[src/rtl/dmem_arb_pkg.sv]
// ----------------------------------------------------------------------------
// dmem_arb_pkg
// Shared types for the data-memory arbiter slice.
//   arbState_t : arbiter FSM state (issue slot free / CPU read returning /
//                aux access completing)
//   grant_t    : per-cycle issue decision
//   runCntWidth: width of the CPU run counter for a given run limit
// ----------------------------------------------------------------------------
package dmem_arb_pkg;

    typedef enum logic [1:0] {
        IDLE     = 2'd0,
        CPU_RESP = 2'd1,
        AUX_RESP = 2'd2
    } arbState_t;

    typedef enum logic [1:0] {
        GNT_NONE = 2'd0,
        GNT_CPU  = 2'd1,
        GNT_AUX  = 2'd2
    } grant_t;

    // Counter must hold the values 0..runMax inclusive.
    function automatic int unsigned runCntWidth(input int unsigned runMax);
        int unsigned w;
        w = $clog2(runMax + 1);
        return (w < 1) ? 1 : w;
    endfunction

endpackage

[src/rtl/dmem_arb_grant.sv]
// ----------------------------------------------------------------------------
// dmem_arb_grant
// Combinational issue decision for the data-memory arbiter. A new access can
// only be issued while the arbiter is IDLE. The CPU normally wins; the aux
// master wins when the CPU is not requesting or when the CPU has used up its
// run of consecutive grants while aux was waiting.
// Ports:
//   state    in  current arbiter state
//   cpuReq   in  CPU load or store pending
//   auxReq   in  aux request pending
//   runAtMax in  CPU run counter has reached its limit
//   grant    out issue decision for this cycle
// ----------------------------------------------------------------------------
module dmem_arb_grant
    import dmem_arb_pkg::*;
(
    input  arbState_t state,
    input  logic      cpuReq,
    input  logic      auxReq,
    input  logic      runAtMax,
    output grant_t    grant
);

    always_comb begin
        grant = GNT_NONE;
        if (state == IDLE) begin
            if (auxReq && (!cpuReq || runAtMax)) begin
                grant = GNT_AUX;
            end else if (cpuReq) begin
                grant = GNT_CPU;
            end
        end
    end

endmodule

[src/rtl/dmem_arbiter.sv]
// ----------------------------------------------------------------------------
// dmem_arbiter
// Shares the single-port synchronous data memory (dmem4) between the CPU
// load/store path and an auxiliary bus master (debug loader / DMA).
// One access is issued per free cycle; read data returns on mem_rdata the
// cycle after issue. The CPU has priority, but after CPU_RUN_MAX consecutive
// CPU grants with aux waiting, aux is forced a slot.
// Ports:
//   clk, reset         clock, asynchronous active-high reset
//   cpu_rd/cpu_wr      CPU load/store request (level, held while stalled)
//   cpu_addr/cpu_wdata CPU address and store data
//   cpu_rdata          CPU load data (valid when cpu_rd & ~cpu_stall)
//   cpu_stall          CPU must hold its request this cycle
//   aux_req/aux_we     aux request (held until aux_ack), 1 = write
//   aux_addr/aux_wdata aux address and write data
//   aux_rdata/aux_ack  aux read data and one-cycle completion pulse
//   mem_*              connection to dmem4
// ----------------------------------------------------------------------------
module dmem_arbiter
    import dmem_arb_pkg::*;
#(
    parameter int unsigned AW          = 32,
    parameter int unsigned DW          = 32,
    parameter int unsigned CPU_RUN_MAX = 4
) (
    input  logic          clk,
    input  logic          reset,

    input  logic          cpu_rd,
    input  logic          cpu_wr,
    input  logic [AW-1:0] cpu_addr,
    input  logic [DW-1:0] cpu_wdata,
    output logic [DW-1:0] cpu_rdata,
    output logic          cpu_stall,

    input  logic          aux_req,
    input  logic          aux_we,
    input  logic [AW-1:0] aux_addr,
    input  logic [DW-1:0] aux_wdata,
    output logic [DW-1:0] aux_rdata,
    output logic          aux_ack,

    output logic [AW-1:0] mem_addr,
    output logic [DW-1:0] mem_wdata,
    output logic          mem_we,
    output logic          mem_re,
    input  logic [DW-1:0] mem_rdata
);

    localparam int unsigned RW = runCntWidth(CPU_RUN_MAX);

    arbState_t       state;
    grant_t          grant;
    logic [RW-1:0]   runCnt;
    logic            auxRead;   // in-flight aux access is a read
    logic            cpuReq;
    logic            runAtMax;
    logic            gntCpu;
    logic            gntAux;

    assign cpuReq   = cpu_rd | cpu_wr;
    assign runAtMax = (runCnt == RW'(CPU_RUN_MAX));
    assign gntCpu   = (grant == GNT_CPU);
    assign gntAux   = (grant == GNT_AUX);

    dmem_arb_grant u_grant (
        .state    (state),
        .cpuReq   (cpuReq),
        .auxReq   (aux_req),
        .runAtMax (runAtMax),
        .grant    (grant)
    );

    // Memory port: strobes only on issue cycles. Address/data default to the
    // CPU so the common path has no extra mux select dependence. Strobes are
    // held low while reset is asserted.
    always_comb begin
        mem_addr  = cpu_addr;
        mem_wdata = cpu_wdata;
        mem_we    = 1'b0;
        mem_re    = 1'b0;
        if (!reset) begin
            if (gntAux) begin
                mem_addr  = aux_addr;
                mem_wdata = aux_wdata;
                mem_we    = aux_we;
                mem_re    = ~aux_we;
            end else if (gntCpu) begin
                mem_we = cpu_wr;
                mem_re = cpu_rd;
            end
        end
    end

    // CPU proceeds only on a granted store or on the read-return cycle.
    assign cpu_stall = cpuReq
                     & ~(gntCpu & cpu_wr)
                     & ~((state == CPU_RESP) & cpu_rd);

    // Read data comes straight from dmem4 on the return cycle.
    assign cpu_rdata = (state == CPU_RESP) ? mem_rdata : '0;
    assign aux_rdata = ((state == AUX_RESP) && auxRead) ? mem_rdata : '0;

    always_ff @(posedge clk or posedge reset) begin
        if (reset) begin
            state   <= IDLE;
            runCnt  <= '0;
            aux_ack <= 1'b0;
            auxRead <= 1'b0;
        end else begin
            aux_ack <= gntAux;
            if (gntAux) begin
                auxRead <= ~aux_we;
            end

            case (state)
                IDLE: begin
                    if (gntAux) begin
                        state <= AUX_RESP;
                    end else if (gntCpu && cpu_rd) begin
                        state <= CPU_RESP;
                    end
                end
                CPU_RESP: state <= IDLE;
                AUX_RESP: state <= IDLE;
                default:  state <= IDLE;
            endcase

            // Counts CPU grants taken while aux is waiting; any aux grant or
            // aux withdrawing its request starts the run over.
            if (!aux_req || gntAux) begin
                runCnt <= '0;
            end else if (gntCpu && !runAtMax) begin
                runCnt <= runCnt + 1'b1;
            end
        end
    end

endmodule
[config.mk]
export PLATFORM = ihp-sg13g2
export DESIGN_NAME = dmem_arbiter
export DESIGN_NICKNAME = d
export VERILOG_FILES = /design/src/rtl/dmem_arb_pkg.sv /design/src/rtl/dmem_arb_grant.sv /design/src/rtl/dmem_arbiter.sv
export SDC_FILE = /design/constraint.sdc
export NUM_CORES = 1
export LEC_CHECK = 0
export CAP_MARGIN = 20
export CORE_UTILIZATION = 35
export CTS_CLUSTER_DIAMETER = 50
export DETAILED_ROUTE_END_ITERATION = 6
export DONT_BUFFER_PORTS = 1
export PLACE_DENSITY = 0.46
export SYNTH_ARGS = -nofsm -noshare
export SYNTH_HDL_FRONTEND = slang
export SYNTH_HIERARCHICAL = 1
export SYNTH_SLANG_ARGS = --single-unit
[constraint.sdc]
create_clock -name clk -period 2.25 [get_ports clk]
set_input_delay 0.225 -clock clk [delete_from_list [all_inputs] [get_ports clk]]
set_output_delay 0.225 -clock clk [all_outputs]
set_load 0.05 [all_outputs]
# After elaboration in Yosys (flattened, before gate mapping)
# Index checks and enable logic that the tools add are counted.
dict set report totals {
  elab_cells 50
  register_bits 7
}
dict set report op_classes {
  muxes 20
  n_reduce_logical 11
  n_eq_ne 6
  bitwise 8
  add_sub_neg 1
}
# operator n
set op_table {}
lappend op_table {{2-to-1 mux 32 bit} 6}
lappend op_table {{2-to-1 mux 2 bit} 5}
lappend op_table {{2-to-1 mux 1 bit} 7}
lappend op_table {{2-to-1 mux 3 bit} 2}
lappend op_table {{AND 1 bit} 4}
lappend op_table {{== test 2 x 1 -> 1 bit, second input constant} 2}
lappend op_table {{== test 2 bit, second input constant} 2}
lappend op_table {{logical AND 1 bit} 4}
lappend op_table {{adder 3 x 1 -> 3 bit, second input constant} 1}
lappend op_table {{== test 3 bit, second input constant} 1}
lappend op_table {{logical NOT 1 bit} 3}
lappend op_table {{!= test 3 bit, second input constant} 1}
lappend op_table {{NOT 1 bit} 3}
lappend op_table {{logical NOT 2 bit} 1}
lappend op_table {{logical OR 1 bit} 2}
lappend op_table {{nonzero test 2 bit} 1}
lappend op_table {{bitwise OR 1 bit} 1}

# Logic depth before layout (Yosys ltp)
# Gate-level depths: netlist of run 1.
dict set report depth {
  ltp_word 11
  mapped_depth 9
  ltp_nobuf 8
}

# Modules after synthesis
# Netlist of run 1, hierarchy kept.
# mod cells_per_inst instances seq_area_each_um2 area_each_um2
set by_module_without_submodules {}
lappend by_module_without_submodules {dmem_arbiter 191 1 342.9 2806.8}
lappend by_module_without_submodules {dmem_arb_grant 5 1 0.0 52.6}

# Worst setup path after synthesis of run 1
# No wires, ideal clock.
dict set report synth_timing {
  path_kind {reg-to-output}
  startpoint {register runCnt[1]}
  endpoint {output mem_addr[0]}
  n_path_buf 2
  arrival_time_ns 1.218
  setup_slack_ns 0.807
  stages_incl_launch_ff 10
  required_time_ns 2.025
  path_cell_list {dfrbpq_1 > nand2b_1 > nor2_1 > nand2b_1 > and3_1 > nand2b_2 > nor2_2 > buf_8 > buf_16 > mux2_1}
}
dict set report synth_via {
  elab_chain_cells 8
}
# element line
set synth_rtl {}
lappend synth_rtl {{start, declared} dmem_arbiter.sv:54} ;# logic [RW-1:0] runCnt;
lappend synth_rtl {{start signal, assigned} dmem_arbiter.sv:134} ;# runCnt <= runCnt + 1'b1;
lappend synth_rtl {{== test 3 bit} dmem_arbiter.sv:62} ;# assign runAtMax = (runCnt == RW'(CPU_RUN_MAX));
lappend synth_rtl {{named net runAtMax} dmem_arbiter.sv:57} ;# logic runAtMax;
lappend synth_rtl {{logical OR 1 bit} dmem_arb_grant.sv:27} ;# if (auxReq && (!cpuReq || runAtMax)) begin
lappend synth_rtl {{logical AND 1 bit} dmem_arb_grant.sv:27}
lappend synth_rtl {{2-to-1 mux 2 bit} dmem_arb_grant.sv:27}
lappend synth_rtl {{2-to-1 mux 2 bit} dmem_arb_grant.sv:26} ;# if (state == IDLE) begin
lappend synth_rtl {{named net grant[1]} dmem_arbiter.sv:53} ;# grant_t grant;
lappend synth_rtl {{== test 2 bit} dmem_arbiter.sv:64} ;# assign gntAux = (grant == GNT_AUX);
lappend synth_rtl {{2-to-1 mux 32 bit} dmem_arbiter.sv:83} ;# if (gntAux) begin
lappend synth_rtl {{2-to-1 mux 32 bit} dmem_arbiter.sv:82} ;# if (!reset) begin
lappend synth_rtl {{end, declared} dmem_arbiter.sv:43} ;# output logic [AW-1:0] mem_addr,
# The timed path passes the listed nets, and every way through them passes these cells.

# Worst setup path in the final report of run 1
dict set report layout_timing {
  startpoint {register runCnt[1]}
  endpoint {output mem_addr[25]}
}
# The elaborated chain is that of the path after synthesis.

==> results of run 1 <==
layer usage:
metal / routed length [um] / part of all wire [%] / up-vias / track usage, %
Metal5: 0 / 0 / - / 0
Metal4: 211 / 1.9 / 0 / 0
Metal3: 4970 / 44 / 26 / 13.7
Metal2: 6210 / 54 / 774 / 23.6
Metal1: - / - / 689 / -
critical path: cells and delay by family, from the launching register on:
| family | cells | cell delay (ns) |
|---|---|---|
| DFF | 1 | 0.20 |
| buffers and inverters | 8 | 0.66 |
| and+or+nand+nor | 6 | 0.64 |
| muxes | 1 | 0.26 |
power by group:
group | total [uW] | internal (uW) | switching (uW)
combinational | 377 | 91.7 | 285
clock | 79.3 | 50.0 | 29.0
sequential | 200 | 190 | 9.84
total | 656 | 332 | 324
cells by family after synthesis:
logic type,share of synthesized area [%]
compound gates,3.42
buf+inv,13.0
flops,12.0
mux,40.6
simple gates,31.0
registers in the layout, indices dropped and copies added, names as in the netlist:
| register | count |
|---|---|
| runCnt | 3 |
| state | 2 |
| auxRead | 1 |
| aux_ack | 1 |
worst max-delay path by stage:
stage	from	to	slack (ns)	cells after the start
finish	runCnt[1]$_DFFE_PP0P_	mem_addr[25]	0.10	15
CTS	runCnt[1]$_DFFE_PP0P_	mem_addr[26]	0.002	15
floorplan	runCnt[1]$_DFFE_PP0P_	mem_addr[0]	0.81	9
detailed placement	runCnt[1]$_DFFE_PP0P_	mem_addr[28]	0.03	15
global route	runCnt[1]$_DFFE_PP0P_	mem_addr[30]	0.006	15
global placement	runCnt[1]$_DFFE_PP0P_	mem_addr[26]	0.12	15
stage by stage:
stage | setup WS [ns] | util, %
finish | 0.102 | 37.7
global route | 0.00585 | 37.7
CTS | 0.00206 | 37.2
detailed placement | 0.0273 | 36.4
global placement | 0.124 | 36.4
floorplan | 0.807 | -
layout by cell type (no fill, tap or decap), types with 2 or more instances in the layout:
cell	netlist	layout
a21oi_1	5	5
a22oi_1	2	2
and2_1	67	67
and3_2	0	2
buf_1	5	13
buf_16	6	4
buf_4	0	3
buf_8	1	4
dfrbpq_1	7	6
inv_1	4	5
mux2_1	64	56
mux2_2	0	8
nand2_1	6	6
nand2b_1	3	3
nand3b_1	2	2
nor2_1	5	5
nor2_2	2	2
nor2b_1	4	4
nor3_1	2	2
o21ai_1	2	2
area by class of cell:
class / count / area share [%]
Multi-Input combinational cell: 171 / 73.3
Timing Repair Buffer: 21 / 12.6
Sequential cell: 7 / 11.7
Clock buffer: 3 / 1.48
Inverter: 4 / 0.739
Clock inverter: 1 / 0.185
timing repair:
item | CTS | global route
endpoints found under the setup margin | 15 | 15
pin swaps | 1 | 1
setup buffers | 1 | 4
gates resized for setup | 0 | 11
==> results.ini, run 1 <==
[run_status]
status = finished, final reports clean

[timing]
finalClockSkew_ns = 0.00136
grt_setup_unrepaired = false
min_period_ns = 2.15
setup_viol = 0
drv_fanout = 0
setup_tns_ns = 0
slew_violations = 0
slew_headroom_pct = 81.3
max_freq_mhz = 466
hold_ws_ns = 0.144
fin_crit_sh_pct = 95.5
final_hold_viol_count = 0
worst_pin_slew_ns = 0.469

[clocking]
hold_buffers = 0
clkSinkCount = 7
clk_pin_slew_ns = 0.03
clockBufferDepth = 2
cts-root-buf = buf_4
cts-buffers-inserted = 3
cts_tree = done
insertion_delay_ns = 0.16
htree_levels = 1

[final_layout]
drive_above_1_share_pct = 12.1
stdcell_area_um2 = 2940
area_growth_syn_to_layout_pct = 2.98
fin_nets = 374
multi_input_area_um2 = 2160
insertedDiodeCount = 0
fin_cells = 207
fillers = 509
register_area_um2 = 345

[min_path]
min_path_type = input pin to flip-flop
hp-start = aux_req
whs_path_depth = 2
hold_path_end = runCnt[0]$_DFFE_PP0P_

[run]
maxCapViolCount = 0

[global_route]
gr-usage-all-layers_pct = 9.01
gr-total-overflow = 0
grt_max_degree = 9
grt_pass1_vias = 1503
antenna_found_initial = 0
grt_pass1_wl_mm = 15.4

[place]
gp_congestion = 0.739
portBuffers = 0
hpwl_mm = 10.5
post-place-cells = 198
place_area_um2 = 2840

[setup_path]
cp.required_ns = 2.03
reg2reg_from = runCnt[1]$_DFFE_PP0P_
path_class = flip-flop to primary output
critPathMaxStageDelay_ns = 0.26
crit_arrival_ns = 1.92
critical_path.max_fanout = 8
r2r_cells = 7
critPathLaunchType = flip-flop
reg2reg_slack_ns = 1.11
slowest_stage = mux2_2
endpoint_kind = primary output
cp_cell_sequence = nand2b_1 > nor2_1 > nand2b_1 > and3_2 > nand2b_2 > nor2_2 > buf_16 > buf_16 > buf_16 > buf_16 > buf_8 > buf_8 > buf_8 > buf_8 > mux2_2
reg2reg_to = state[0]$_DFFE_PP0P_

[synthesis]
ys.flop_type = dfrbpq_1
ys_warn_count = 4
syn-num-nets = 362
synthCells = 196
synthMostInstantiatedCell = and2_1
synth_seq_cells = 7
netlist_top_cells_count = 67 x and2_1, 64 x mux2_1, 7 x dfrbpq_1, 6 x buf_16, 6 x nand2_1
synth.largest_area_cell = mux2_1
syn_area_per_cell_um2 = 14.6
ys_seq_area_share_pct = 12.0
synthesis.area_um2 = 2860
synthTopCellsByArea = mux2_1 41%, and2_1 21%, dfrbpq_1 12%, buf_16 9.5%, a21oi_1 1.6%
synth.distinct_cells = 24
synth_top_area_share_pct = 40.6

[pwr]
total_power_uw = 656
power_density_nw_per_um2 = 223
ir_drop_v = 0.000858
power_leakage_uw = 0.323

[detailed_routing]
vias = 1489
drt_iter0_drc = 107
final_antenna_net_count = 0
via_per_inst = 7.19
wl_per_cell_um = 55.0
wl_mm = 11.4
drtPass1Iterations = 4
drc_errors = 0

[die]
die_w_um = 125
die_h_um = 125
start_util_pct = 36.6
dieArea_um2 = 15700
fp.coreArea_um2 = 7800
nWellTaps = 0
placementRows = 23
ioPinCount = 298

Power figures use the tool's default switching activity.
==> run 2, diff against run 1 <==
--- a/config.mk
+++ b/config.mk
@@ -6,11 +6,11 @@
 export NUM_CORES = 1
 export LEC_CHECK = 0
 export CAP_MARGIN = 20
-export CORE_UTILIZATION = 35
+export CORE_UTILIZATION = 45
 export CTS_CLUSTER_DIAMETER = 50
 export DETAILED_ROUTE_END_ITERATION = 6
 export DONT_BUFFER_PORTS = 1
-export PLACE_DENSITY = 0.46
+export PLACE_DENSITY = 0.57
 export SYNTH_ARGS = -nofsm -noshare
 export SYNTH_HDL_FRONTEND = slang
 export SYNTH_HIERARCHICAL = 1
==> run 2 against run 1 <==
Compared with the run above:
- core utilization is 11 points higher
- routed wire length is 6.3% higher
- register-to-register slack worse by 0.04 ns
- final area is 0.92% lower
- critical path type unchanged
- clock power increased by 3.3%
- largest power group unchanged
- power is 1.8% higher
- non-clock buffer count up 8
- via count increased by 3.9%
- combinational power rose by 3%
- clock-buffer cell count unchanged
- critical endpoint is now mem_wdata[25]
- first-iteration DRC count is 2.8% higher
- critical path depth fell by 3
==> results.ini, run 2 (synthesis gave the netlist of run 1 again) <==
[run_status]
status = finished, final reports clean

[die]
die_w_um = 115
die_h_um = 115
placementRows = 20
nWellTaps = 0
fp.coreArea_um2 = 5990
ioPinCount = 298
start_util_pct = 47.8
dieArea_um2 = 13200

[final_layout]
reg_top3 = runCnt (3), state (2)
final_util_pct = 48.7
mostFrequentLayoutCells = 67 x and2_1, 64 x mux2_1, 17 x buf_1
largest_reg_flops = 3
insertedDiodeCount = 0
fillers = 334
area_growth_syn_to_layout_pct = 2.03
final_common_cell = and2_1
fin_cells = 215
drive_above_1_share_pct = 8.37
regMostFlops = runCnt
fin_nets = 382

[setup_path]
reg2reg_to = state[0]$_DFFE_PP0P_
crit_arrival_ns = 1.88
cp.required_ns = 2.03
critPathMaxStageDelay_ns = 0.21
reg2reg_slack_ns = 1.07
critPathBufInv = 5
critical_path.max_fanout = 8
path_class = flip-flop to primary output
path_delay_family = buffers and inverters
reg2reg_from = runCnt[1]$_DFFE_PP0P_
r2r_cells = 8
cp_cell_sequence = nand2b_1 > nor2_1 > nand2b_1 > and3_1 > nand2b_2 > nor2_2 > buf_4 > buf_2 > buf_2 > buf_4 > mux2_1 > buf_8
critPathLaunchType = flip-flop
endpoint_kind = primary output
slowest_stage = dfrbpq_1
startpoint = runCnt[2]$_DFFE_PP0P_

[place]
post-place-cells = 212
gp_congestion = 0.868
hpwl_mm = 11.3
portBuffers = 0
post-place-ws_ns = -0.0141

[min_path]
min_path_type = input pin to flip-flop
whs_path_depth = 1
hp-start = aux_we
hold_path_end = auxRead$_DFFE_PP0P_

[timing]
slew_headroom_pct = 81.6
setup_viol = 0
hold_ws_ns = 0.135
max_freq_mhz = 475
grt_setup_unrepaired = false
worst_pin_slew_ns = 0.461
finalClockSkew_ns = 0.00519
min_period_ns = 2.11
final_hold_viol_count = 0
slew_violations = 0
fin_crit_sh_pct = 93.6
drv_fanout = 0
worst_slack_ns = 0.145

[pwr]
p_switching_uw = 329
p_seq_share_pct = 29.7
clkPwrFrac_pct = 12.3
internal-power_uw = 339
power_density_nw_per_um2 = 229
ir_drop_v = 0.000860
p_comb_share_pct = 58.0
switching_share_pct = 49.3
power_leakage_uw = 0.214
total_power_uw = 668

[clocking]
clockBufferDepth = 2
cts-buffers-inserted = 3
htree_levels = 1
clk_pin_slew_ns = 0.04
cts-root-buf = buf_4
cts_tree = done
insertion_delay_ns = 0.16
cts_setup_buffers = 0
clkSinkCount = 7

[global_route]
gr-total-overflow = 0
grt_pass1_wl_mm = 15.3
grt_pass1_vias = 1592
gr-usage-all-layers_pct = 11.2
grt_max_degree = 9
antenna_found_initial = 0

[detailed_routing]
via_per_inst = 7.20
final_antenna_net_count = 0
drtPass1Iterations = 4
wl_per_cell_um = 56.3
drc_errors = 0
vias = 1547
wl_mm = 12.1
drt_iter0_drc = 110

[run]
maxCapViolCount = 0

[run 2: cell types whose count changed in the layout (fill, tap and decap cells not counted), moves of 2 or more]
cell,before,now
and3_2,2,0
buf_16,4,0
buf_8,4,8
mux2_1,56,64
and3_1,0,2
buf_1,13,17
mux2_2,8,0
buf_2,0,2
buf_4,3,5
[run 2: power groups by stage]
stage	Clock [uW]	Combinational, uW	Sequential, uW
2_1_floorplan	0	342	199
3_3_place_gp	0	384	200
3_5_place_dp	0	386	201
4_1_cts	86.7	388	199
5_1_grt	92.9	402	200
6_report	81.9	387	199
[run 2: what timing repair did]
item                                    CTS  global route
resized for setup                         4             2
hold buffers                              0             0
gates cloned                              0             0
endpoints found under the setup margin   17            16
hold endpoints to repair                  0             0
[run 2: how the worst max path moves through the flow]
stage	endpoint	slack, ns	cells past startpoint
finish	mem_wdata[25]	0.14	12
detailed placement	mem_wdata[20]	-0.01	13
CTS	mem_wdata[25]	0.04	13
global placement	mem_wdata[10]	0.08	13
global route	mem_wdata[20]	0.008	12
floorplan	mem_addr[0]	0.81	9
[run 2: layout make-up]
class	instances	area (um2)	area share, %
inverters	4	21.8	0.746
clock buffers	3	43.5	1.49
repair buffers	29	359	12.3
multi-input cells	171	2140	73.5
flip-flops and latches	7	343	11.8
clock inverters	1	5.44	0.187
[run 2: per-stage QoR]
stage | setup TNS, ns | area, um2
3_3_place_gp | 0 | 2860
6_report | 0 | 2920
5_1_grt | 0 | 2920
3_5_place_dp | -0.0733 | 2860
4_1_cts | 0 | 2910
2_1_floorplan | 0 | 2860
[run 2: per-layer routing]
| metal | global-route usage [%] | wire length, um | vias up |
|---|---|---|---|
| Metal1 | - | - | 702 |
| Metal2 | 25.1 | 5640 | 805 |
| Metal3 | 19.6 | 6230 | 40 |
| Metal4 | 0.626 | 241 | 0 |
| Metal5 | 0 | 0 | - |
==> run 3, diff against run 2 <==
--- a/config.mk
+++ b/config.mk
@@ -5,7 +5,9 @@
 export SDC_FILE = /design/constraint.sdc
 export NUM_CORES = 1
 export LEC_CHECK = 0
+export ABC_AREA = 1
 export CAP_MARGIN = 20
+export CORE_MARGIN = 30
 export CORE_UTILIZATION = 45
 export CTS_CLUSTER_DIAMETER = 50
 export DETAILED_ROUTE_END_ITERATION = 6
==> run 3 against run 2 <==
Compared with the run above:
- die area up 53%
- synthesized area rose by 5.5%
- critical path type unchanged
- combinational power up 8.5%
- global-route usage fell by 1.2 points
- core utilization up 6.5 points
- largest power group unchanged
==> results.ini, run 3 <==
[run_status]
status = finished, final reports clean

[final_layout]
fin_nets = 605
register_area_um2 = 343
insertedDiodeCount = 0
final_common_cell = inv_1
largest_reg_flops = 3
reg_top3 = runCnt (3), state (2)
area_growth_syn_to_layout_pct = 18.7
mostFrequentLayoutCells = 107 x inv_1, 77 x buf_1, 74 x nand2_1
drive_above_1_share_pct = 4.79
multi_input_area_um2 = 1830
regMostFlops = runCnt
fillers = 426
fin_cells = 438

[setup_path]
cpMostUsedCell = inv_1
path_delay_family = buffers and inverters
critical_path.max_fanout = 8
endpoint_kind = primary output
path_class = flip-flop to primary output
cp.required_ns = 2.03
crit_arrival_ns = 1.84
critPathLaunchType = flip-flop
path_depth = 14
critPathMaxStageDelay_ns = 0.23
critPathBufInv = 7
r2r_cells = 11
slowest_stage = buf_1
cp_cell_sequence = inv_1 > nand3_1 > inv_1 > inv_1 > nand2_1 > nand2_1 > nor2b_1 > nor2b_2 > nand2_2 > buf_2 > buf_2 > buf_1 > o21ai_1 > buf_1

[global_route]
grt_pass1_vias = 2158
grt_pass1_wl_mm = 20.0
gr-usage-all-layers_pct = 9.94
grt_max_degree = 9
gr-total-overflow = 0
antenna_found_initial = 0

[timing]
drv_fanout = 0
final_hold_viol_count = 0
grt_setup_unrepaired = false
max_freq_mhz = 484
slew_violations = 0
finalClockSkew_ns = 0.00226
fin_crit_sh_pct = 91.9
worst_pin_slew_ns = 0.599
slew_headroom_pct = 76.1
setup_tns_ns = 0
setup_viol = 0
min_period_ns = 2.07

[clocking]
htree_levels = 1
clockBufferDepth = 2
cts_tree = done
clk_pin_slew_ns = 0.03
hold_buffers = 0
cts-root-buf = buf_4
clkSinkCount = 7
insertion_delay_ns = 0.16
cts-buffers-inserted = 3

[synthesis]
ys_seq_area_share_pct = 11.4
synth.largest_area_cell = o21ai_1
syn-num-nets = 530
netlist_top_cells_count = 106 x inv_1, 74 x nand2_1, 67 x nor2_1, 67 x o21ai_1, 14 x buf_4
synthMostInstantiatedCell = inv_1
ys_warn_count = 4
syn_area_per_cell_um2 = 8.28
synthesis.area_um2 = 3020
synth_seq_cells = 7
synth_top_area_share_pct = 20.2
synth.distinct_cells = 17
synthCells = 364
synthTopCellsByArea = o21ai_1 20%, inv_1 19%, nand2_1 18%, nor2_1 16%, dfrbpq_1 11%
ys.flop_type = dfrbpq_1

[die]
dieArea_um2 = 20100
placementRows = 21
fp.coreArea_um2 = 6480
die_h_um = 142
die_w_um = 142
start_util_pct = 46.6
ioPinCount = 298
nWellTaps = 0

[detailed_routing]
metal2Wirelength_mm = 7.74
final_antenna_net_count = 0
drt_iter0_drc = 167
wl_per_cell_um = 36.4
dr_wl_metal4_um = 588
drc_errors = 0
wl_mm = 15.9
route.metal3.wl_mm = 7.59
drtPass1Iterations = 4
vias = 2310
via_per_inst = 5.27

[pwr]
total_power_uw = 696
ir_drop_v = 0.00150
power_leakage_uw = 0.191
power_density_nw_per_um2 = 195

[min_path]
whs_path_depth = 2
min_path_type = input pin to flip-flop

[place]
gp_congestion = 0.681
hpwl_mm = 15.1
portBuffers = 0
post-place-cells = 434

[run]
maxCapViolCount = 0

run 3: path summary, 6_finish.rpt:
check	from	slack (ns)	endpoint
min in group asynchronous	reset	0.37	aux_ack$_DFF_PP0_
max in group asynchronous	reset	1.85	runCnt[0]$_DFFE_PP0P_
hold / removal	cpu_rd	0.18	state[0]$_DFFE_PP0P_
setup / recovery	runCnt[0]$_DFFE_PP0P_	0.18	mem_wdata[5]
setup reg to reg	runCnt[0]$_DFFE_PP0P_	0.96	runCnt[2]$_DFFE_PP0P_
hold reg to reg	auxRead$_DFFE_PP0P_	0.31	auxRead$_DFFE_PP0P_
run 3: final cells by class:
cell class              count  share of cell area, %
flip-flops and latches      7                   9.58
repair buffers             92                   21.7
inverters                 106                   16.1
clock buffers               3                   1.22
clock inverters             1                  0.152
multi-input cells         229                   51.3
run 3: power by group:
part | internal [uW] | total, uW | switching [uW]
clock | 49.9 | 78.4 | 28.3
sequential | 189 | 198 | 8.85
combinational | 83.7 | 420 | 336
run 3: timing repair:
action / 4_1_cts / 5_1_grt
gates resized for setup: 0 / 3
setup buffers: 0 / 0
endpoints found under the setup margin: 0 / 3
run 3: per-stage QoR:
step / cell area [um2] / utilization [%] / setup WS, ns / hold slack, ns
after floorplan: 3020 / - / 0.671 / 0.277
after global placement: 3520 / 54.4 / 0.441 / 0.300
after detailed placement: 3520 / 54.4 / 0.372 / 0.296
after CTS: 3570 / 55.2 / 0.190 / 0.176
after global routing: 3580 / 55.2 / 0.00285 / 0.184
final: 3580 / 55.2 / 0.182 / 0.179
run 3: logic make-up (layout without fill, tap and decap cells):
| kind of cell | count (synthesis) | count (layout) | share of synthesized area, % |
|---|---|---|---|
| AOI/OAI and AO/OA | 71 | 71 | 21.4 |
| buffers and inverters | 128 | 202 | 27.8 |
| and+or+nand+nor | 158 | 158 | 39.5 |
| DFF | 7 | 7 | 11.4 |
run 3: worst reg2reg max path, delay by kind of cell (launching register included):
family | cells | stage delay, ns
AO/OA/AOI/OAI | 1 | 0.06
buffers and inverters | 4 | 0.18
flip-flops | 1 | 0.22
AND/OR/NAND/NOR | 6 | 0.71
run 3: routing by layer:
| metal | up-vias | global-route usage (%) | part of all wire (%) |
|---|---|---|---|
| Metal1 | 1203 | - | - |
| Metal2 | 1046 | 23.4 | 49 |
| Metal3 | 61 | 16.9 | 48 |
| Metal4 | 0 | 0.159 | 3.7 |
| Metal5 | - | 0 | 0 |
